**src/rtl/dct_ft_math_if.sv**
```systemverilog
// rtl/dct_ft_math_if.sv - vector stream interface for dct_ft_math
interface dct_ft_math_if #(
    parameter int W_O = 16
);
    logic                 in_valid;
    logic                 in_ready;
    logic                 in_last;
    logic [7:0][15:0]     in_data;
    logic                 out_valid;
    logic                 out_ready;
    logic                 out_last;
    logic [7:0][W_O-1:0]  out_data;

    modport master (
        output in_valid, in_last, in_data, out_ready,
        input  in_ready, out_valid, out_last, out_data
    );

    modport slave (
        input  in_valid, in_last, in_data, out_ready,
        output in_ready, out_valid, out_last, out_data
    );
endinterface

```
**src/rtl/dct_ft_math.sv**
```systemverilog
// rtl/dct_ft_math.sv - 8-point forward binDCT, 8 register stages, global stall; optional DCT_FT_LEVEL_SHIFT_EN
module dct_ft_math #(
    parameter int W_O = 16
) (
    input  logic         clk,
    input  logic         rst_n,
    dct_ft_math_if.slave bus
);
    // 22-bit signed fixed point, 3 fraction bits
    typedef logic signed [21:0] fx_t;

    localparam int O_MAX = (1 << (W_O - 1)) - 1;
    localparam int O_MIN = -(1 << (W_O - 1));

    // round to integer value, ties away from zero; negative values need +3 so -x.5 goes down
    function automatic fx_t rnd(input fx_t v);
        fx_t t;
        t = v + (v[21] ? 22'sd3 : 22'sd4);
        return t & ~22'sd7;
    endfunction

    function automatic fx_t m38(input fx_t v);
        return (v >>> 2) + (v >>> 3);
    endfunction

    function automatic fx_t m58(input fx_t v);
        return (v >>> 1) + (v >>> 3);
    endfunction

    function automatic fx_t m78(input fx_t v);
        return (v >>> 1) + (v >>> 2) + (v >>> 3);
    endfunction

    // drop the fraction bits and clamp to the output lane width
    function automatic logic [W_O-1:0] sat(input fx_t v);
        int iv;
        iv = int'(v >>> 3);
        if (iv > O_MAX) begin
            iv = O_MAX;
        end else if (iv < O_MIN) begin
            iv = O_MIN;
        end
        return W_O'(iv);
    endfunction

    // st_q[0] = capture, st_q[1..6] = F1..F6; the output stage is out_data_q
    fx_t                 st_q [7][8];
    fx_t                 st_d [7][8];
    fx_t                 fn   [7][8];
    logic [7:0]          vld_q, vld_d;
    logic [7:0]          lst_q, lst_d;
    logic [7:0][W_O-1:0] out_data_q, out_data_d, out_fn;
    logic                adv;

    assign adv          = ~vld_q[7] | bus.out_ready;
    assign bus.in_ready = adv;
    assign bus.out_valid = vld_q[7];
    assign bus.out_last  = lst_q[7];
    assign bus.out_data  = out_data_q;

    // per-stage arithmetic, each stage fed from the register ahead of it
    always_comb begin
        logic signed [16:0] smp;
        smp = '0;
        for (int k = 1; k < 7; k++) begin
            for (int i = 0; i < 8; i++) begin
                fn[k][i] = st_q[k-1][i];
            end
        end
        for (int i = 0; i < 8; i++) begin
            smp = {bus.in_data[i][15], bus.in_data[i]};
`ifdef DCT_FT_LEVEL_SHIFT_EN
            smp = smp - 17'sd128;
`endif
            fn[0][i] = {{2{smp[16]}}, smp, 3'b000};
        end
        for (int i = 0; i < 4; i++) begin
            fn[1][i]     = st_q[0][i] + st_q[0][7-i];
            fn[1][7-i]   = st_q[0][i] - st_q[0][7-i];
        end
        fn[2][6] = st_q[1][6] + rnd(m38(st_q[1][5]));
        fn[3][5] = rnd(m58(st_q[2][6])) - st_q[2][5];
        fn[4][0] = st_q[3][0] + st_q[3][3];
        fn[4][3] = st_q[3][0] - st_q[3][3];
        fn[4][1] = st_q[3][1] + st_q[3][2];
        fn[4][2] = st_q[3][1] - st_q[3][2];
        fn[4][4] = st_q[3][4] + st_q[3][5];
        fn[4][5] = st_q[3][4] - st_q[3][5];
        fn[4][6] = st_q[3][7] - st_q[3][6];
        fn[4][7] = st_q[3][7] + st_q[3][6];
        fn[5][0] = st_q[4][0] + st_q[4][1];
        fn[5][2] = st_q[4][2] - rnd(m38(st_q[4][3]));
        fn[5][4] = st_q[4][4] - rnd(st_q[4][7] >>> 3);
        fn[5][5] = st_q[4][5] + rnd(m78(st_q[4][6]));
        fn[6][1] = rnd(st_q[5][0] >>> 1) - st_q[5][1];
        fn[6][3] = st_q[5][3] + rnd(m38(st_q[5][2]));
        fn[6][6] = st_q[5][6] - rnd(st_q[5][5] >>> 1);
        out_fn[0] = sat(st_q[6][0]);
        out_fn[1] = sat(st_q[6][7]);
        out_fn[2] = sat(st_q[6][3]);
        out_fn[3] = sat(st_q[6][6]);
        out_fn[4] = sat(st_q[6][1]);
        out_fn[5] = sat(st_q[6][5]);
        out_fn[6] = sat(st_q[6][2]);
        out_fn[7] = sat(st_q[6][4]);
    end

    // whole pipe moves together or holds together
    always_comb begin
        st_d       = st_q;
        vld_d      = vld_q;
        lst_d      = lst_q;
        out_data_d = out_data_q;
        if (adv) begin
            st_d       = fn;
            vld_d      = {vld_q[6:0], bus.in_valid};
            lst_d      = {lst_q[6:0], bus.in_last & bus.in_valid};
            out_data_d = out_fn;
        end
    end

    // stage registers, cleared asynchronously so in-flight vectors are dropped
    always_ff @(posedge clk or negedge rst_n) begin
        if (!rst_n) begin
            for (int k = 0; k < 7; k++) begin
                for (int i = 0; i < 8; i++) begin
                    st_q[k][i] <= '0;
                end
            end
            vld_q      <= '0;
            lst_q      <= '0;
            out_data_q <= '0;
        end else begin
            for (int k = 0; k < 7; k++) begin
                for (int i = 0; i < 8; i++) begin
                    st_q[k][i] <= st_d[k][i];
                end
            end
            vld_q      <= vld_d;
            lst_q      <= lst_d;
            out_data_q <= out_data_d;
        end
    end
endmodule

```
**src/flat_wrapper.sv**
```systemverilog
// flat-port wrapper written by rule: the top's interface ports become plain ports
module dct_ft_math_flat 
#(
    parameter int W_O = 16
)
  (clk, rst_n, bus_in_valid, bus_in_last, bus_in_data, bus_out_ready, bus_in_ready, bus_out_valid, bus_out_last, bus_out_data);
  dct_ft_math_if #(.W_O(W_O)) bus_i ();
  input  logic clk;
  input  logic rst_n;
  input wire logic [$bits(bus_i.in_valid)-1:0] bus_in_valid;
  input wire logic [$bits(bus_i.in_last)-1:0] bus_in_last;
  input wire logic [$bits(bus_i.in_data)-1:0] bus_in_data;
  input wire logic [$bits(bus_i.out_ready)-1:0] bus_out_ready;
  output wire logic [$bits(bus_i.in_ready)-1:0] bus_in_ready;
  output wire logic [$bits(bus_i.out_valid)-1:0] bus_out_valid;
  output wire logic [$bits(bus_i.out_last)-1:0] bus_out_last;
  output wire logic [$bits(bus_i.out_data)-1:0] bus_out_data;
  assign bus_i.in_valid = bus_in_valid;
  assign bus_i.in_last = bus_in_last;
  assign bus_i.in_data = bus_in_data;
  assign bus_i.out_ready = bus_out_ready;
  assign bus_in_ready = bus_i.in_ready;
  assign bus_out_valid = bus_i.out_valid;
  assign bus_out_last = bus_i.out_last;
  assign bus_out_data = bus_i.out_data;
  dct_ft_math #(.W_O(W_O)) u_core (.clk(clk), .rst_n(rst_n), .bus(bus_i));
endmodule
```
**config.mk**
```make
export PLATFORM = asap7
export DESIGN_NAME = dct_ft_math_flat
export DESIGN_NICKNAME = d
export VERILOG_FILES = /design/src/rtl/dct_ft_math_if.sv /design/src/rtl/dct_ft_math.sv /design/src/flat_wrapper.sv
export SDC_FILE = /design/constraint.sdc
export NUM_CORES = 2
export LEC_CHECK = 0
export BUFFER_PORTS_ARGS = -buffer_cell BUFx2_ASAP7_75t_R
export CAP_MARGIN = 40
export CORE_UTILIZATION = 57
export CORNER = BC
export CTS_CLUSTER_DIAMETER = 30
export DETAILED_ROUTE_END_ITERATION = 6
export GPL_ROUTABILITY_DRIVEN = 0
export HOLD_SLACK_MARGIN = 15.0
export PLACE_DENSITY = 0.74
export SYNTH_ARGS = -nofsm -noshare
export SYNTH_HDL_FRONTEND = slang
export SYNTH_SLANG_ARGS = --single-unit
```
**constraint.sdc**
```tcl
# times in ps, capacitances in fF
create_clock -name clk -period 775 [get_ports clk]
set_clock_uncertainty 20 [all_clocks]
set_input_delay 38.75 -clock clk [delete_from_list [all_inputs] [get_ports clk]]
set_output_delay 38.75 -clock clk [all_outputs]
set_load 1 [all_outputs]
```
Word level (Yosys, flattened, before mapping). Cells that the tools add are included.

Add/sub/neg operators: 39. Multiply operators: 0. Div/mod/pow operators: 0. Order comparisons: 16. Equality and inequality tests: 0. Shift-type cells: 0. Mux-type cells: 24. Bitwise logic cells: 3. Reduce and logical (&&, ||, !) cells: 0.

Operators with widths (count): $add A22 B22 Y22 (13); $mux W16 (16); $sub A22 B22 Y22 (8); $gt A19 B16 Y1 const B (8); $lt A19 B16 Y1 const B (8); $add A19 B19 Y20 (4); $sub A19 B19 Y20 (4); $add A21 B4 Y22 (2); $add A20 B19 Y21 (2); $mux W3 (8); $add A21 B19 Y22 (1); $add A21 B20 Y22 (1); $add A22 B19 Y22 (1); $sub A22 B20 Y22 (1); $add A19 B4 Y20 (1); $add A18 B17 Y19 (1); $and A1 B1 Y1 (1); $not A1 Y1 (1); $or A1 B1 Y1 (1).

Register bits: 1324. Bits in latches: 0. Memory bits (writable): 0. Memory bits (read-only): 0. Input port bits: 133. Output and inout port bits: 131. Logic and storage cells: 148. Memories: 0.

Logic depth before layout (Yosys ltp).
Word-level depth: 5. Depth in mapped cells: 28. Depth with buffers taken out: 27.

Worst setup path before layout. No wires, ideal clock.

Kind: register to register. From: register u_core.st_q, in the netlist u_core.fn[204]. To: register u_core.st_q, in the netlist u_core.fn[65]. Setup time: 15.0 ps. Data arrival time: 602.9 ps. Data required time: 740.0 ps. Path slack: 137.1 ps. Stages on the path, launching flop included: 21. Buffers on the path: 1. Period minus slack after synthesis: 637.9 ps. Cells stage by stage: DFFASRHQNx1 -> INVx1 -> FAx1 -> INVx1 -> FAx1 -> OA22x2 -> AO22x2 -> XNOR2x1 -> OR5x1 -> OR4x1 -> OR5x1 -> BUFx3 -> OR5x1 -> OR3x1 -> OR2x2 -> XNOR2x2 -> AO221x1 -> OA21x2 -> AND5x1 -> AOI21x1 -> NAND2x1.

Longest elaborated chain between the ends: 5.

RTL lines: start: declaration (line dct_ft_math.sv:47) `fx_t st_q [7][8];`; start signal: indexed assignment (line dct_ft_math.sv:136) `st_q[k][i] <= st_d[k][i];`; $add A21 B20 Y22 (line dct_ft_math.sv:31) `return (v >>> 1) + (v >>> 2) + (v >>> 3);`; $add A22 B19 Y22 (*) (line dct_ft_math.sv:31); $mux W3 (line dct_ft_math.sv:18) `t = v + (v[21] ? 22'sd3 : 22'sd4);`; $add A22 B22 Y22 (*) (line dct_ft_math.sv:18); $add A22 B22 Y22 (*) (line dct_ft_math.sv:94) `fn[5][5] = st_q[4][5] + rnd(m78(st_q[4][6]));`.

Every way passes the cells marked *; elsewhere a longest branch is shown, timed or not. A chain may end at the register's enable or synchronous reset.

Worst setup path after layout. Ends and elaborated chain as after synthesis.

==> metrics <==
Horiz. Die Dim 44.6 µm; final worst-path cycle share 89.2%; wire length of the first global-routing pass 36.7 mm; normalized max-slew margin -0.240%; type of the worst setup path register to register; clk slew on worst S/H paths 16 ps; worst min-delay path class register to register; top cell type's share of synthesized area 41.0%; Synth cell types 47; aggregate global-route resource usage 14.3%; f_max 1450 MHz; total CTS buffers 58; final critical path time including I/O delays and setup 691 ps; post-route ant nets 0; run status finished with violations; failing checks max-slew violations; synth-to-layout area growth 15.5%; type of origin of the critical path register; hold bufs inserted after CTS 924; setup repair after global routing missed its margin false; sequential standard cell area 425 µm²; prevailing post-synth register cell DFFASRHQNx1; TritonCTS clock tree built; total iterations of the first detailed-routing run 5; Std-Cell Core Area 1810 µm²; proportion of layout cells with a drive suffix above 1 40.9%; row count 157; count of input and output buffers 263; total routed wirelength 24.2 mm; combined area of all synthesized cells 1040 µm²; post-route setup TNS 0 ps; combined area of the multi-input logic cells 554 µm²; cell count after synthesis 7010; total grt overflow 0; number of top-level pins 264; CP Capture Type register; average wire per standard cell 2.55 µm; final number of max-transition violations 5; insertion delay to the later sink of the worst-skew pair 86 ps; initial cell density of the core 57.4%; library cell used as clock root buffer BUFx16f; detailed-route via count 73069; final net count 9352; number of design-rule violations left by the first detailed-router iteration 2212; total of fill cells in the finished design 8530; height of the chip 44.6 µm; arrival time of the worst setup path 732 ps; deepest level of the CTS H-tree 2; Vias per Instance 7.70; final hold violation count 0; Diodes inserted 0; vias in the first global route 64092; post-synthesis async set-or-reset flop share 100%; Avg Synthesized Cell Area 0.148 µm²; largest net degree at the start of global routing 119; post-detailed-placement half-perimeter wirelength 15.9 mm; clk sink count 1120; Maximum Capacitance Violations 0; die area 1990 µm²; Synth Warn # 1; buffer count from post-CTS setup fixing 0; residual DRC count 0; worst-path fanout max 8; register area share after synthesis 41.0%; dominant cell type by area after synthesis DFFASRHQNx1; final count of negative-setup-slack endpoints 0; leading cell types by total area after synthesis DFFASRHQNx1 41%, XNOR2x2 6.9%, AO21x1 5.5%; register bit total from synthesis 1120; required time of the worst setup path 816 ps; Worst Tran Pin Value 321 ps; Bufs on Longest Clock Path 3
==> cell families after synthesis <==
family,count (synthesis),synth area share (%)
adders and majority gates,532,7.92
xor gates and xnor gates,695,10.8
and+or+nand+nor,1746,15.2
AOI/OAI and AO/OA,1864,19.6
buffers and inverters,1052,5.63
DFF,1120,41.0
other,1,0.00422
==> through the flow <==
| stage | hold WS [ps] | std cells | cell area (µm²) | utilization [%] | setup WS, ps |
|---|---|---|---|---|---|
| finish | 14.4 | 9490 | 1200 | 66.3 | 84.0 |
| global route | 16.2 | 9490 | 1200 | 66.3 | 58.0 |
| CTS | 15.1 | 9484 | 1200 | 66.2 | 87.6 |
| detailed placement | 17.0 | 8453 | 1100 | 60.7 | 92.3 |
| global placement | 16.5 | 8448 | 1100 | 60.6 | 106 |
| floorplan | 1.85 | 8129 | 1090 | - | 137 |
==> sequential cells by signal, summed over array words and instances (netlist names) <==
signal and cells:
u_core.fn 400, u_core.st_q 576, u_core.bus.out_data 128, u_core.vld_q 8, u_core.lst_q 8
==> worst max-delay path, cell delays in order, from the launching register on <==
cell and delay, ps:
DFFASRHQNx1 54, INVx1 34, FAx1 88, INVx1 25, FAx1 28, OA22x2 29
AO22x2 22, XNOR2x1 22, OR5x1 45, OR4x1 40, OR5x1 53, OR5x1 43
OR3x1 26, OR2x2 20, XNOR2x2 27, AO221x1 23, OA21x2 18, AND5x1 31
AOI21x1 9, NAND2x1 10
==> routing by layer <==
layer,wire (µm),track usage [%],vias up
M1,-,-,25720
M2,8470,35.1,40999
M3,11900,28.8,5644
M4,2820,2.65,666
M5,925,3.57,20
M6,7,0.0306,20
M7,52,0.248,-
==> synthesized netlist by cell type (124+ instances only) <==
cell and n:
NAND2x1 397, BUFx2 411, FAx1 169, OA21x2 413
NOR2x1 275, DFFASRHQNx1 1120, AO21x1 655, OR2x2 124
INVx1 632, XOR2x2 239, XNOR2x2 449, OR3x1 134
AND2x2 603, AOI21x1 456, MAJx2 363
==> area by class of cell <==
type | instances | area share, %
clock buffer | 82 | 2.43
sequential | 1120 | 35.5
tie | 1120 | 4.09
clock inverter | 25 | 0.218
multi-input combinational | 4837 | 46.3
inverter | 635 | 2.33
tap | 393 | 0.957
timing repair buffer | 1278 | 8.23
==> final timing paths <==
path                                            start                             endpoint  slack [ps]  cells past startpoint
setup / recovery           u_core.fn[204]$_DFFE_PN0P_            u_core.fn[65]$_DFFE_PN0P_          84                     19
hold / removal               u_core.fn[5]$_DFFE_PN0P_           u_core.st_q[5]$_DFFE_PN0P_          14                      1
setup reg to reg           u_core.fn[204]$_DFFE_PN0P_            u_core.fn[65]$_DFFE_PN0P_          84                     19
hold reg to reg              u_core.fn[5]$_DFFE_PN0P_           u_core.st_q[5]$_DFFE_PN0P_          14                      1
max in group asynchronous                       rst_n  u_core.bus.out_data[40]$_DFFE_PN0P_         486                     10
min in group asynchronous                       rst_n           u_core.fn[219]$_DFFE_PN0P_          21                      8
==> placed cells by master, fill, tap and decap left out, types with 47 or more instances in the layout <==
cell type	netlist	routed
OAI21x1	65	65
OA21x2	413	413
FAx1	169	169
AO21x1	655	655
TIEHIx1	1	1120
NOR2x1	275	274
NAND2x1	397	397
OR3x1	134	134
MAJx2	363	363
AND3x1	83	83
OR2x2	124	124
BUFx3	5	47
INVx1	632	631
XOR2x2	239	239
XNOR2x2	449	449
OA211x2	58	58
DFFASRHQNx1	1120	1120
BUFx2	411	1196
BUFx24	0	55
AND2x2	603	603
AOI21x1	456	456
Power is left out: the tool's default activity adds up to more than one toggle a clock period on the data nets, which glitch-free logic cannot reach.
